`src/rtl/vga_pkg.sv`:
```
`default_nettype none
// +----------------------------------------------------------------------+
// | vga_pkg : shared encodings, colour-bar table and MSB replication     |
// | Revision: 1.0                                                        |
// +----------------------------------------------------------------------+
package vga_pkg;

    typedef enum logic [1:0] {
        FMT_RGB332 = 2'd0,
        FMT_RGB565 = 2'd1,
        FMT_RGB888 = 2'd2,
        FMT_BARS   = 2'd3
    } fmt_t;

    typedef enum logic [1:0] {
        ST_SEEK   = 2'd0,
        ST_WAIT   = 2'd1,
        ST_STREAM = 2'd2
    } state_t;

    // White, yellow, cyan, green, magenta, red, blue, black.
    localparam logic [23:0] BAR_RGB [8] = '{
        24'hFFFFFF, 24'hFFFF00, 24'h00FFFF, 24'h00FF00,
        24'hFF00FF, 24'hFF0000, 24'h0000FF, 24'h000000
    };

    // Fills cwidth bits MSB-first by cycling through val[nbits-1:0] from its MSB.
    function automatic logic [31:0] replicate(input logic [7:0] val, input int nbits,
                                              input int cwidth);
        logic [31:0] acc;
        logic [2:0]  idx;
        acc = '0;
        for (int i = 0; i < 32; i++) begin
            if (i < cwidth) begin
                idx = 3'((nbits - 1) - (i % nbits));
                acc = {acc[30:0], val[idx]};
            end
        end
        return acc;
    endfunction

endpackage
`default_nettype wire

```
`src/rtl/vga_timing_gen.sv`:
```
`default_nettype none
// +----------------------------------------------------------------------+
// | vga_timing_gen : raster counters with active, sync and origin decode |
// | Revision: 1.0                                                        |
// +----------------------------------------------------------------------+
module vga_timing_gen
    import vga_pkg::*;
#(
    parameter int H_ACTIVE = 640,
    parameter int H_FP     = 16,
    parameter int H_SYNC   = 96,
    parameter int H_BP     = 48,
    parameter int V_ACTIVE = 480,
    parameter int V_FP     = 10,
    parameter int V_SYNC   = 2,
    parameter int V_BP     = 33,
    parameter int HW       = 10
) (
    input  logic          clk,
    input  logic          rst,
    input  logic          enable,
    output logic [HW-1:0] hcnt,
    output logic          active,
    output logic          hs_win,
    output logic          vs_win,
    output logic          origin
);

    localparam int HTOTAL = H_ACTIVE + H_FP + H_SYNC + H_BP;
    localparam int VTOTAL = V_ACTIVE + V_FP + V_SYNC + V_BP;
    localparam int VW     = ($clog2(VTOTAL + 1) < 2) ? 2 : $clog2(VTOTAL + 1);

    localparam logic [HW-1:0] H_LAST = HW'(HTOTAL - 1);
    localparam logic [HW-1:0] H_ACT  = HW'(H_ACTIVE);
    localparam logic [HW-1:0] H_SS   = HW'(H_ACTIVE + H_FP);
    localparam logic [HW-1:0] H_SE   = HW'(H_ACTIVE + H_FP + H_SYNC);
    localparam logic [VW-1:0] V_LAST = VW'(VTOTAL - 1);
    localparam logic [VW-1:0] V_ACT  = VW'(V_ACTIVE);
    localparam logic [VW-1:0] V_SS   = VW'(V_ACTIVE + V_FP);
    localparam logic [VW-1:0] V_SE   = VW'(V_ACTIVE + V_FP + V_SYNC);

    logic [VW-1:0] vcnt;

    always_ff @(posedge clk) begin
        if (rst || !enable) begin
            hcnt <= '0;
            vcnt <= '0;
        end else if (hcnt == H_LAST) begin
            hcnt <= '0;
            vcnt <= (vcnt == V_LAST) ? '0 : vcnt + 1'b1;
        end else begin
            hcnt <= hcnt + 1'b1;
        end
    end

    assign active = (hcnt < H_ACT) && (vcnt < V_ACT);
    assign hs_win = (hcnt >= H_SS) && (hcnt < H_SE);
    assign vs_win = (vcnt >= V_SS) && (vcnt < V_SE);
    assign origin = (hcnt == '0) && (vcnt == '0);

endmodule
`default_nettype wire

```
`src/rtl/vga_pixel_engine.sv`:
```
`default_nettype none
// +----------------------------------------------------------------------+
// | vga_pixel_engine : stream-to-raster aligner, colour expansion, pins  |
// | Revision: 1.0                                                        |
// +----------------------------------------------------------------------+
module vga_pixel_engine
    import vga_pkg::*;
#(
    parameter int H_ACTIVE = 640,
    parameter int H_FP     = 16,
    parameter int H_SYNC   = 96,
    parameter int H_BP     = 48,
    parameter int V_ACTIVE = 480,
    parameter int V_FP     = 10,
    parameter int V_SYNC   = 2,
    parameter int V_BP     = 33,
    parameter bit HS_POL   = 1'b0,
    parameter bit VS_POL   = 1'b0,
    parameter int PWIDTH   = 24,
    parameter int CWIDTH   = 10
) (
    input  logic              clk_vga,
    input  logic              rst_vga,
    input  logic              enable,
    input  logic [1:0]        fmt,
    input  logic [PWIDTH-1:0] pix_data,
    input  logic              pix_valid,
    input  logic              pix_sof,
    output logic              pix_ready,
    output logic              vga_hsync,
    output logic              vga_vsync,
    output logic              vga_video_on,
    output logic [CWIDTH-1:0] vga_r,
    output logic [CWIDTH-1:0] vga_g,
    output logic [CWIDTH-1:0] vga_b,
    output logic              frame_start,
    output logic              underflow,
    output logic              misalign,
    input  logic              err_clr
);

    localparam int HTOTAL = H_ACTIVE + H_FP + H_SYNC + H_BP;
    localparam int HW     = ($clog2(HTOTAL + 1) < 4) ? 4 : $clog2(HTOTAL + 1);
    localparam logic [HW-1:0] BAR_W = HW'((H_ACTIVE / 8 > 0) ? H_ACTIVE / 8 : 1);

    logic [HW-1:0] hcnt;
    logic          active, hs_win, vs_win, origin;

    vga_timing_gen #(
        .H_ACTIVE(H_ACTIVE), .H_FP(H_FP), .H_SYNC(H_SYNC), .H_BP(H_BP),
        .V_ACTIVE(V_ACTIVE), .V_FP(V_FP), .V_SYNC(V_SYNC), .V_BP(V_BP),
        .HW(HW)
    ) u_timing (
        .clk    (clk_vga),
        .rst    (rst_vga),
        .enable (enable),
        .hcnt   (hcnt),
        .active (active),
        .hs_win (hs_win),
        .vs_win (vs_win),
        .origin (origin)
    );

    logic [23:0] pix24;

    generate
        if (PWIDTH >= 24) begin : g_pix_wide
            assign pix24 = pix_data[23:0];
        end else begin : g_pix_narrow
            assign pix24 = {{(24 - PWIDTH){1'b0}}, pix_data};
        end
    endgenerate

    state_t state;
    fmt_t   fmt_lat;
    fmt_t   fmt_eff;
    logic   bars, streaming, sof_beat, misalign_hit, underflow_hit;

    // The origin cycle already runs under the format being latched there.
    assign fmt_eff   = origin ? fmt_t'(fmt) : fmt_lat;
    assign bars      = (fmt_eff == FMT_BARS);
    assign streaming = (state == ST_STREAM) || ((state == ST_WAIT) && origin);
    assign sof_beat  = pix_valid && pix_sof;

    assign misalign_hit  = enable && !bars && streaming && active && !origin && sof_beat;
    assign underflow_hit = enable && !bars && streaming && active && !pix_valid;

    always_comb begin
        pix_ready = 1'b0;
        if (enable && !bars) begin
            if (state == ST_SEEK) begin
                pix_ready = !sof_beat;
            end else begin
                pix_ready = streaming && active && !misalign_hit;
            end
        end
    end

    logic [CWIDTH-1:0] px_r, px_g, px_b;

    always_comb begin
        px_r = '0;
        px_g = '0;
        px_b = '0;
        case (fmt_eff)
            FMT_RGB332: begin
                px_r = CWIDTH'(replicate({5'b0, pix24[7:5]}, 3, CWIDTH));
                px_g = CWIDTH'(replicate({5'b0, pix24[4:2]}, 3, CWIDTH));
                px_b = CWIDTH'(replicate({6'b0, pix24[1:0]}, 2, CWIDTH));
            end
            FMT_RGB565: begin
                px_r = CWIDTH'(replicate({3'b0, pix24[15:11]}, 5, CWIDTH));
                px_g = CWIDTH'(replicate({2'b0, pix24[10:5]}, 6, CWIDTH));
                px_b = CWIDTH'(replicate({3'b0, pix24[4:0]}, 5, CWIDTH));
            end
            FMT_RGB888: begin
                px_r = CWIDTH'(replicate(pix24[23:16], 8, CWIDTH));
                px_g = CWIDTH'(replicate(pix24[15:8], 8, CWIDTH));
                px_b = CWIDTH'(replicate(pix24[7:0], 8, CWIDTH));
            end
            default: ;
        endcase
    end

    logic [HW-1:0]     bar_q;
    logic [2:0]        bar_idx;
    logic [23:0]       bar_rgb;
    logic [CWIDTH-1:0] bar_r, bar_g, bar_b;

    assign bar_q   = hcnt / BAR_W;
    assign bar_idx = (bar_q > HW'(7)) ? 3'd7 : bar_q[2:0];
    assign bar_rgb = BAR_RGB[bar_idx];
    assign bar_r   = CWIDTH'(replicate(bar_rgb[23:16], 8, CWIDTH));
    assign bar_g   = CWIDTH'(replicate(bar_rgb[15:8], 8, CWIDTH));
    assign bar_b   = CWIDTH'(replicate(bar_rgb[7:0], 8, CWIDTH));

    always_ff @(posedge clk_vga) begin
        if (rst_vga) begin
            state        <= ST_SEEK;
            fmt_lat      <= FMT_RGB332;
            vga_hsync    <= ~HS_POL;
            vga_vsync    <= ~VS_POL;
            vga_video_on <= 1'b0;
            vga_r        <= '0;
            vga_g        <= '0;
            vga_b        <= '0;
            frame_start  <= 1'b0;
            underflow    <= 1'b0;
            misalign     <= 1'b0;
        end else begin
            vga_r <= '0;
            vga_g <= '0;
            vga_b <= '0;
            if (!enable) begin
                state        <= ST_SEEK;
                vga_hsync    <= ~HS_POL;
                vga_vsync    <= ~VS_POL;
                vga_video_on <= 1'b0;
                frame_start  <= 1'b0;
            end else begin
                if (origin) begin
                    fmt_lat <= fmt_t'(fmt);
                end
                vga_hsync    <= hs_win ? HS_POL : ~HS_POL;
                vga_vsync    <= vs_win ? VS_POL : ~VS_POL;
                vga_video_on <= active;
                frame_start  <= origin;
                if (bars) begin
                    // Parking in SEEK means leaving bar mode resynchronises on sof.
                    state <= ST_SEEK;
                    if (active) begin
                        vga_r <= bar_r;
                        vga_g <= bar_g;
                        vga_b <= bar_b;
                    end
                end else if (streaming && active) begin
                    if (!pix_valid) begin
                        state <= ST_SEEK;
                    end else if (misalign_hit) begin
                        state <= ST_WAIT;
                    end else begin
                        state <= ST_STREAM;
                        vga_r <= px_r;
                        vga_g <= px_g;
                        vga_b <= px_b;
                    end
                end else if ((state == ST_SEEK) && sof_beat) begin
                    state <= ST_WAIT;
                end
            end
            if (underflow_hit) begin
                underflow <= 1'b1;
            end else if (err_clr) begin
                underflow <= 1'b0;
            end
            if (misalign_hit) begin
                misalign <= 1'b1;
            end else if (err_clr) begin
                misalign <= 1'b0;
            end
        end
    end

endmodule
`default_nettype wire

```
`config.mk`:
```
export PLATFORM = ihp-sg13g2
export DESIGN_NAME = vga_pixel_engine
export DESIGN_NICKNAME = d
export VERILOG_FILES = /design/src/rtl/vga_pkg.sv /design/src/rtl/vga_timing_gen.sv /design/src/rtl/vga_pixel_engine.sv
export SDC_FILE = /design/constraint.sdc
export NUM_CORES = 1
export LEC_CHECK = 0
export ABC_AREA = 1
export BUFFER_PORTS_ARGS = -buffer_cell sg13g2_buf_2
export CAP_MARGIN = 20
export CELL_PAD_IN_SITES_DETAIL_PLACEMENT = 2
export CELL_PAD_IN_SITES_GLOBAL_PLACEMENT = 2
export CORE_UTILIZATION = 31
export DETAILED_ROUTE_END_ITERATION = 16
export PLACE_DENSITY = 0.78
export RECOVER_POWER = 25
export SYNTH_ARGS = -nofsm -noshare
export SYNTH_HDL_FRONTEND = slang
export SYNTH_SLANG_ARGS = --single-unit
```
`constraint.sdc`:
```
create_clock -name clk_vga -period 2.3 [get_ports clk_vga]
set_input_delay 0.345 -clock clk_vga [delete_from_list [all_inputs] [get_ports clk_vga]]
set_output_delay 0.345 -clock clk_vga [all_outputs]
set_load 0.02 [all_outputs]
```
==> results.txt, run 1 <==
Final critical-path share of the clock period = 96.0%
Flops & latches, synth = 60
Slowest stage delay, CP = 0.25 ns
CP required = 1.96 ns
Worst Reg-to-Reg Cells = 13
Tmin final = 2.21 ns
Via-per-instance ratio = 5.48
Synth warn = 1
Slowest CP cell = dfrbpq_1
Ant. Diodes = 0
Max-fanout violation count = 1
Hold Path Class = input pin to flip-flop
P_int = 2040 uW
Clock network power share = 33.9%
Largest cells by area after synthesis = dfrbpq_1 (49%), nand3_1 (13%), nand2_1 (9.3%)
Vias in the first global route = 3,458
Mean post-synth cell area = 14.4 um2
CP top delay family = simple AND/OR/NAND/NOR gates
Antenna violation net count after detailed routing = 0
Clock Latency Late Sink = 0.34 ns
Post-synthesis sequential area ratio = 49.3%
R2R Path End = vga_g[6]
Hold Path Origin = rst_vga
Wire length on Metal4 = 114 um
Crit path DAT = 1.86 ns
IO Pins = 69
DR iter-0 viols = 146
Critical path peak fanout = 8
Max-capacitance violation count = 0
Top-area cell type share of the netlist area = 49.3%
Reg2reg start = u_timing.hcnt[6]
Count of input and output buffers = 68
Cells after synthesis = 415
Overall routed net length = 14,900 um
Power, Total = 2520 uW
Final Hold Vio Count = 0
Critical path class = flip-flop to output port
Final setup TNS = 0 ns
Worst-case clock skew = 0.00975 ns
# hold bufs at CTS = 0
Total grt overflow = 0
H-tree Lvls = 4
R2R Setup Slk = 0.30 ns
Failing checks = fanout limit
Layout area overhead = 25.5%
Net Sw Power = 483 uW
CTS tree = built
Peak Freq = 0.453 GHz
Worst-Margin Slew = 0.375 ns
Clock Sinks = 60
CP Launch Type = flip-flop
Fraction of layout cells with a size suffix above 1 = 13.7%
Synth unique cells = 28
Global-route wire length before repair = 23,500 um
Critical path depth in cells = 11
Status = complete, but fails checks
DR WL/cell = 25.5 um
Synth Cell Area = 5960 um2
# setup viols final = 0
Root Buffer = buf_4
Cell Chain, Critical Path = nor2_2 -> nand2_2 -> nor2_2 -> nand3_1 -> buf_4 -> o21ai_1 -> nand3b_1 -> a21oi_2 -> a21oi_1 -> nor2_1 -> buf_2
Relative slew slack = 85.1%
WL Metal2 = 8710 um
Synth area leader = dfrbpq_1
Initial antenna violation count = 0
Metal3 wire length = 6040 um
Largest net degree at the start of global routing = 17
Gp weighted congestion = 0.500
Die ar. = 30,200 um2
Post-DP HPWL = 12,000 um
CTS buffer count = 17
Core area = 18,800 um2
Initial Util = 31.7%
Worst Hold Path EP = underflow
Comb pwr share = 8.9%
Die X = 174 um
Worst Path Buf+Inv = 2
Fin. max-slew vios = 0
CP dominant cell by count = nor2_2
Power share of the sequential group = 57.1%
Num rows = 36
# nets final = 614
DRT Pass-1 Iters = 4
Worst setup EP type = output port
Peak supply drop = 5.16 mV
Top Metal Used = Metal4
DR DRC count = 0
Via count = 3,198
Hold WS = 0.148 ns
Sw frac = 19.1%
GRT Resource Usage Total = 6.87%
Pwr Density = 337 nW/um2
Static Leak = 0.716 uW
Fillers = 1,349
Worst-path clk slew = 0.03 ns
Die Y = 174 um
Hold depth = 2
Clk buf depth = 2
Tap cells = 0
[registers in the layout, summed over array words and instances, names as in the netlist]
name / count
u_timing.hcnt: 10
u_timing.vcnt: 10
vga_b: 10
vga_g: 10
vga_r: 10
fmt_lat: 2
state: 2
frame_start: 1
misalign: 1
underflow: 1
vga_hsync: 1
vga_video_on: 1
vga_vsync: 1
[cells in the final DEF, fill, tap and decap left out]
cell type,Yosys,final
a21oi_1,46,45
dfrbpq_1,60,60
tiehi,1,60
nor3_2,0,1
nor2_1,34,34
xor2_1,1,1
inv_1,33,37
and3_1,4,4
nand2_2,4,4
o21ai_1,9,9
a21oi_2,1,2
nand4_1,4,4
nand2_1,76,76
buf_4,2,2
and2_1,3,3
nor4_2,1,1
nor2_2,7,7
nor4_1,2,2
nor3_1,16,15
nor2b_1,3,3
nand3b_1,1,1
buf_8,3,16
buf_2,3,46
a22oi_1,2,2
nand3_1,83,83
buf_1,8,58
nand2b_1,6,6
a21o_1,1,1
or2_2,1,1
[cells in the mapped netlist, drive strengths merged]
library cell,number
dfrbpq,60
nand3b,1
or2,1
inv,33
nor2,41
buf,16
o21ai,9
a22oi,2
xor2,1
a21oi,47
nor3,16
tiehi,1
nor4,3
and2,3
nand4,4
nand3,83
a21o,1
nand2b,6
and3,4
nand2,80
nor2b,3
[through the flow]
step | utilization, % | std cells | setup WS, ns | cell area [um2]
after global routing | 39.8 | 584 | -0.0366 | 7480
after floorplan | - | 474 | 0.513 | 6390
after global placement | 37.3 | 554 | 0.408 | 7020
final | 39.8 | 584 | 0.0915 | 7480
after detailed placement | 37.3 | 554 | 0.267 | 7020
after CTS | 39.6 | 576 | 0.00383 | 7450
[repair_timing]
action,CTS,global route
endpoints found under the setup margin,1,1
pin swaps,1,1
gates resized for setup,0,2
setup buffers,1,8
[worst max-delay path by stage]
stage	startpoint	endpoint	slack, ns
6_report	u_timing.hcnt[6]	pix_ready	0.09
5_1_grt	u_timing.hcnt[6]	pix_ready	-0.04
4_1_cts	u_timing.vcnt[9]	pix_ready	0.004
3_5_place_dp	u_timing.hcnt[6]	vga_g[7]	0.27
3_3_place_gp	u_timing.hcnt[6]	vga_r[1]	0.41
2_1_floorplan	u_timing.hcnt[6]	pix_ready	0.51
[logic make-up (layout without fill, tap and decap cells)]
family,Yosys count,count (layout),share of synthesized area (%)
AOI/OAI and AO/OA,59,59,9.19
buffers and inverters,49,159,6.12
other,1,60,0.122
xor gates and xnor gates,1,1,0.244
DFF,60,60,49.3
and+or+nand+nor,245,245,35.0
[power by group through the flow]
stage	Combinational, uW	Sequential (uW)	Clock [uW]
global placement	215	1460	0
CTS	222	1440	884
global route	254	1440	933
finish	225	1440	856
detailed placement	220	1460	0
floorplan	129	1470	0
[cell type report]
| cell class | instances | area [um2] | share of cell area, % |
|---|---|---|---|
| Multi-Input combinational cell | 305 | 2660 | 35.6 |
| Tie cell | 60 | 435 | 5.82 |
| Timing Repair Buffer | 105 | 853 | 11.4 |
| Sequential cell | 60 | 2940 | 39.3 |
| Inverter | 33 | 180 | 2.40 |
| Clock buffer | 17 | 392 | 5.24 |
| Clock inverter | 4 | 21.8 | 0.291 |
[worst register-to-register path, stage by stage, from the launching register on]
cell and delay, ns:
dfrbpq_1 0.25, nor2_2 0.12, nand2_2 0.07, nor2_2 0.10
nand3_1 0.11, buf_4 0.11, o21ai_1 0.13, nand3b_1 0.19
a21oi_2 0.14, buf_1 0.10, buf_1 0.16, buf_1 0.20
nand3_1 0.12, a21oi_1 0.09
[metal layers]
| metal | up-vias | global-route usage [%] |
|---|---|---|
| Metal5 | - | 0 |
| Metal4 | 0 | 0 |
| Metal3 | 18 | 9.98 |
| Metal2 | 1457 | 18.5 |
| Metal1 | 1723 | - |
No activity file was read; power rests on OpenSTA's default activity.
==> run 2, diff against run 1 <==
--- a/config.mk
+++ b/config.mk
@@ -10,6 +10,7 @@
 export CAP_MARGIN = 20
 export CELL_PAD_IN_SITES_DETAIL_PLACEMENT = 2
 export CELL_PAD_IN_SITES_GLOBAL_PLACEMENT = 2
+export CORE_ASPECT_RATIO = 1.75
 export CORE_UTILIZATION = 31
 export DETAILED_ROUTE_END_ITERATION = 16
 export PLACE_DENSITY = 0.78
==> run 2 against run 1 <==
Compared with the run above:
- the run still ends with fanout limit unresolved
- critical path depth grew 1
- combinational power is essentially flat
- global-route usage is 0.35 points higher
- total power increased by 23%
- design area up 3.8%
- routed wire length is 3.3% higher
- die area up 1.3%
- critical path type unchanged
- clock-buffer cell count unchanged
- maximum frequency grew 4.7%
- first-iteration DRC count rose by 16%
- flip-flop and latch count did not move
==> results.txt, run 2 (synthesis gave the netlist of run 1 again) <==
Tap cells = 0 (unchanged)
Static Leak = 0.711 uW (-0.73%)
Final critical-path share of the clock period = 91.7% (-4.3 points)
Initial Util = 31.5% (-0.15 points)
R2R Setup Slk = 0.29 ns (about the same)
Tmin final = 2.11 ns (-0.0991 ns)
GR peak layer = Metal2
Fin. max-slew vios = 0 (unchanged)
CTS buffer count = 17 (unchanged)
Die X = 140 um (-19%)
Clk buf depth = 2 (unchanged)
RSZ-0062 raised after global routing = no
H-tree Lvls = 4 (unchanged)
Slowest CP cell = dfrbpq_1
Status = complete, but fails checks
GRT Resource Usage Total = 7.21% (+0.35 points)
Via count = 3,231 (+1.0%)
Hold Path Origin = rst_vga
CP startpoint = u_timing.hcnt[6]
IO Pins = 69 (unchanged)
Max-fanout violation count = 1 (unchanged)
Count of input and output buffers = 68 (unchanged)
Final Hold Vio Count = 0 (unchanged)
Critical path peak fanout = 8 (unchanged)
# setup viols final = 0 (unchanged)
Layout area overhead = 30.3%
# hold bufs at CTS = 0 (unchanged)
CP required = 1.96 ns (about the same)
Cell Chain, Critical Path = nor2_2 -> nand2_2 -> nor2_2 -> nand3_1 -> buf_1 -> nand2_1 -> nand2_2 -> a21oi_2 -> a21oi_2 -> a21oi_1 -> nor2_1 -> buf_2
Metal4 GRT Util = 0.105% (+0.11 points)
Grt Metal3 use = 9.12% (-0.87 points)
CTS tree = built
Clock Latency Late Sink = 0.30 ns (-0.04 ns)
DR WL/cell = 26.8 um (+5.1%)
Most frequent cells in the layout = nand3_1 (83), nand2_1 (75), dfrbpq_1 (60), tiehi (60), buf_1 (50)
Slowest stage delay, CP = 0.24 ns (about the same)
Worst setup EP type = output port
Peak Freq = 0.474 GHz (+4.7%)
Overall routed net length = 15,400 um (+3.3%)
Commonest non-fill, non-tap cell in the layout = nand3_1
Die ar. = 30,500 um2 (+1.3%)
Antenna violation net count after detailed routing = 0 (unchanged)
Vias in the first global route = 3,361 (-2.8%)
Gp weighted congestion = 0.475 (-5.0%)
DRT Pass-1 Iters = 4 (unchanged)
Reg2reg start = u_timing.hcnt[6]
Ant. Diodes = 0 (unchanged)
CP Launch Type = flip-flop
Crit path DAT = 1.76 ns (-0.10 ns)
Final setup TNS = 0 ns (unchanged)
Relative slew slack = 84.9% (-0.18 points)
Initial antenna violation count = 0 (unchanged)
Global-route wire length before repair = 23,700 um (+0.89%)
Largest net degree at the start of global routing = 17 (unchanged)
Metal2 Usage GRT = 21.0% (+2.5 points)
Post-DP HPWL = 12,600 um (+5.4%)
Worst-path clk slew = 0.03 ns (about the same)
Fraction of layout cells with a size suffix above 1 = 13.9% (+0.24 points)
# nets final = 604 (-1.6%)
Via-per-instance ratio = 5.63 (+2.8%)
Worst-Margin Slew = 0.379 ns (+0.00457 ns)
Root Buffer = buf_8
Critical path class = flip-flop to output port
Peak supply drop = 5.51 mV (+6.8%)
DR iter-0 viols = 169 (+16%)
Post-Layout Cell Count = 574 (-1.7%)
Hold Path Class = input pin to flip-flop
Placed insts = 551 (-0.54%)
Core area = 18,900 um2 (+0.46%)
Failing checks = fanout limit
Hold WS = 0.194 ns (+0.0461 ns)
Max-capacitance violation count = 0 (unchanged)
Pwr Density = 401 nW/um2 (+19%)
Worst-case clock skew = 0.00882 ns (-0.000934 ns)
Setup WS post-layout = 0.191 ns (+0.0991 ns)
Clock Sinks = 60 (unchanged)
DR DRC count = 0 (unchanged)
Die Y = 218 um (+26%)
Total grt overflow = 0 (unchanged)
Setup Slack @ Placement = 0.221 ns (-0.0461 ns)
Num rows = 48 (+33%)
## run 2: cell types whose count changed in the layout (fill, tap and decap cells not counted), moves of 2 or more
cell    delta
buf_16    +16
buf_8     -15
buf_1      -8
buf_4      -2
## run 2: worst max-delay path, delay by kind of cell (launching register included)
family | cells | cell delay [ns]
AOI/OAI and AO/OA | 3 | 0.30
and+or+nand+nor | 7 | 0.70
buffers and inverters | 2 | 0.24
DFF | 1 | 0.24
## run 2: metrics by stage
stage | area, um2 | total power [uW] | utilization (%)
finish | 7770 | 3110 | 41.1
global route | 7770 | 3210 | 41.1
CTS | 7770 | 3140 | 41.1
detailed placement | 7000 | 1680 | 37.0
global placement | 7000 | 1680 | 37.0
floorplan | 6390 | 1590 | -
## run 2: where the power goes
part | total, uW | switching [uW] | internal, uW
sequential | 1440 | 5.56 | 1440
clock | 1450 | 401 | 1040
combinational | 223 | 153 | 69.8
total | 3110 | 559 | 2550
## run 2: worst paths after layout
kind | end | cells after the start
min | underflow | 2
max | pix_ready | 12
max reg2reg | vga_b[2] | 11
min reg2reg | u_timing.hcnt[0] | 1
## run 2: timing repair
action,4_1_cts,5_1_grt
setup endpoints to repair,0,2
setup buffers,0,2
resized for setup,0,4
## run 2: cell type report
type	instances	area [um2]
timing repair buffer	95	771
clock buffer	17	749
sequential	60	2940
multi-input combinational	305	2670
fill	1342	11100
clock inverter	4	21.8
inverter	33	180
tie	60	435
## run 2: routing by layer
metal,routed length (um),vias up
Metal5,0,-
Metal2,9210,1469
Metal3,5600,58
Metal1,-,1704
Metal4,547,0
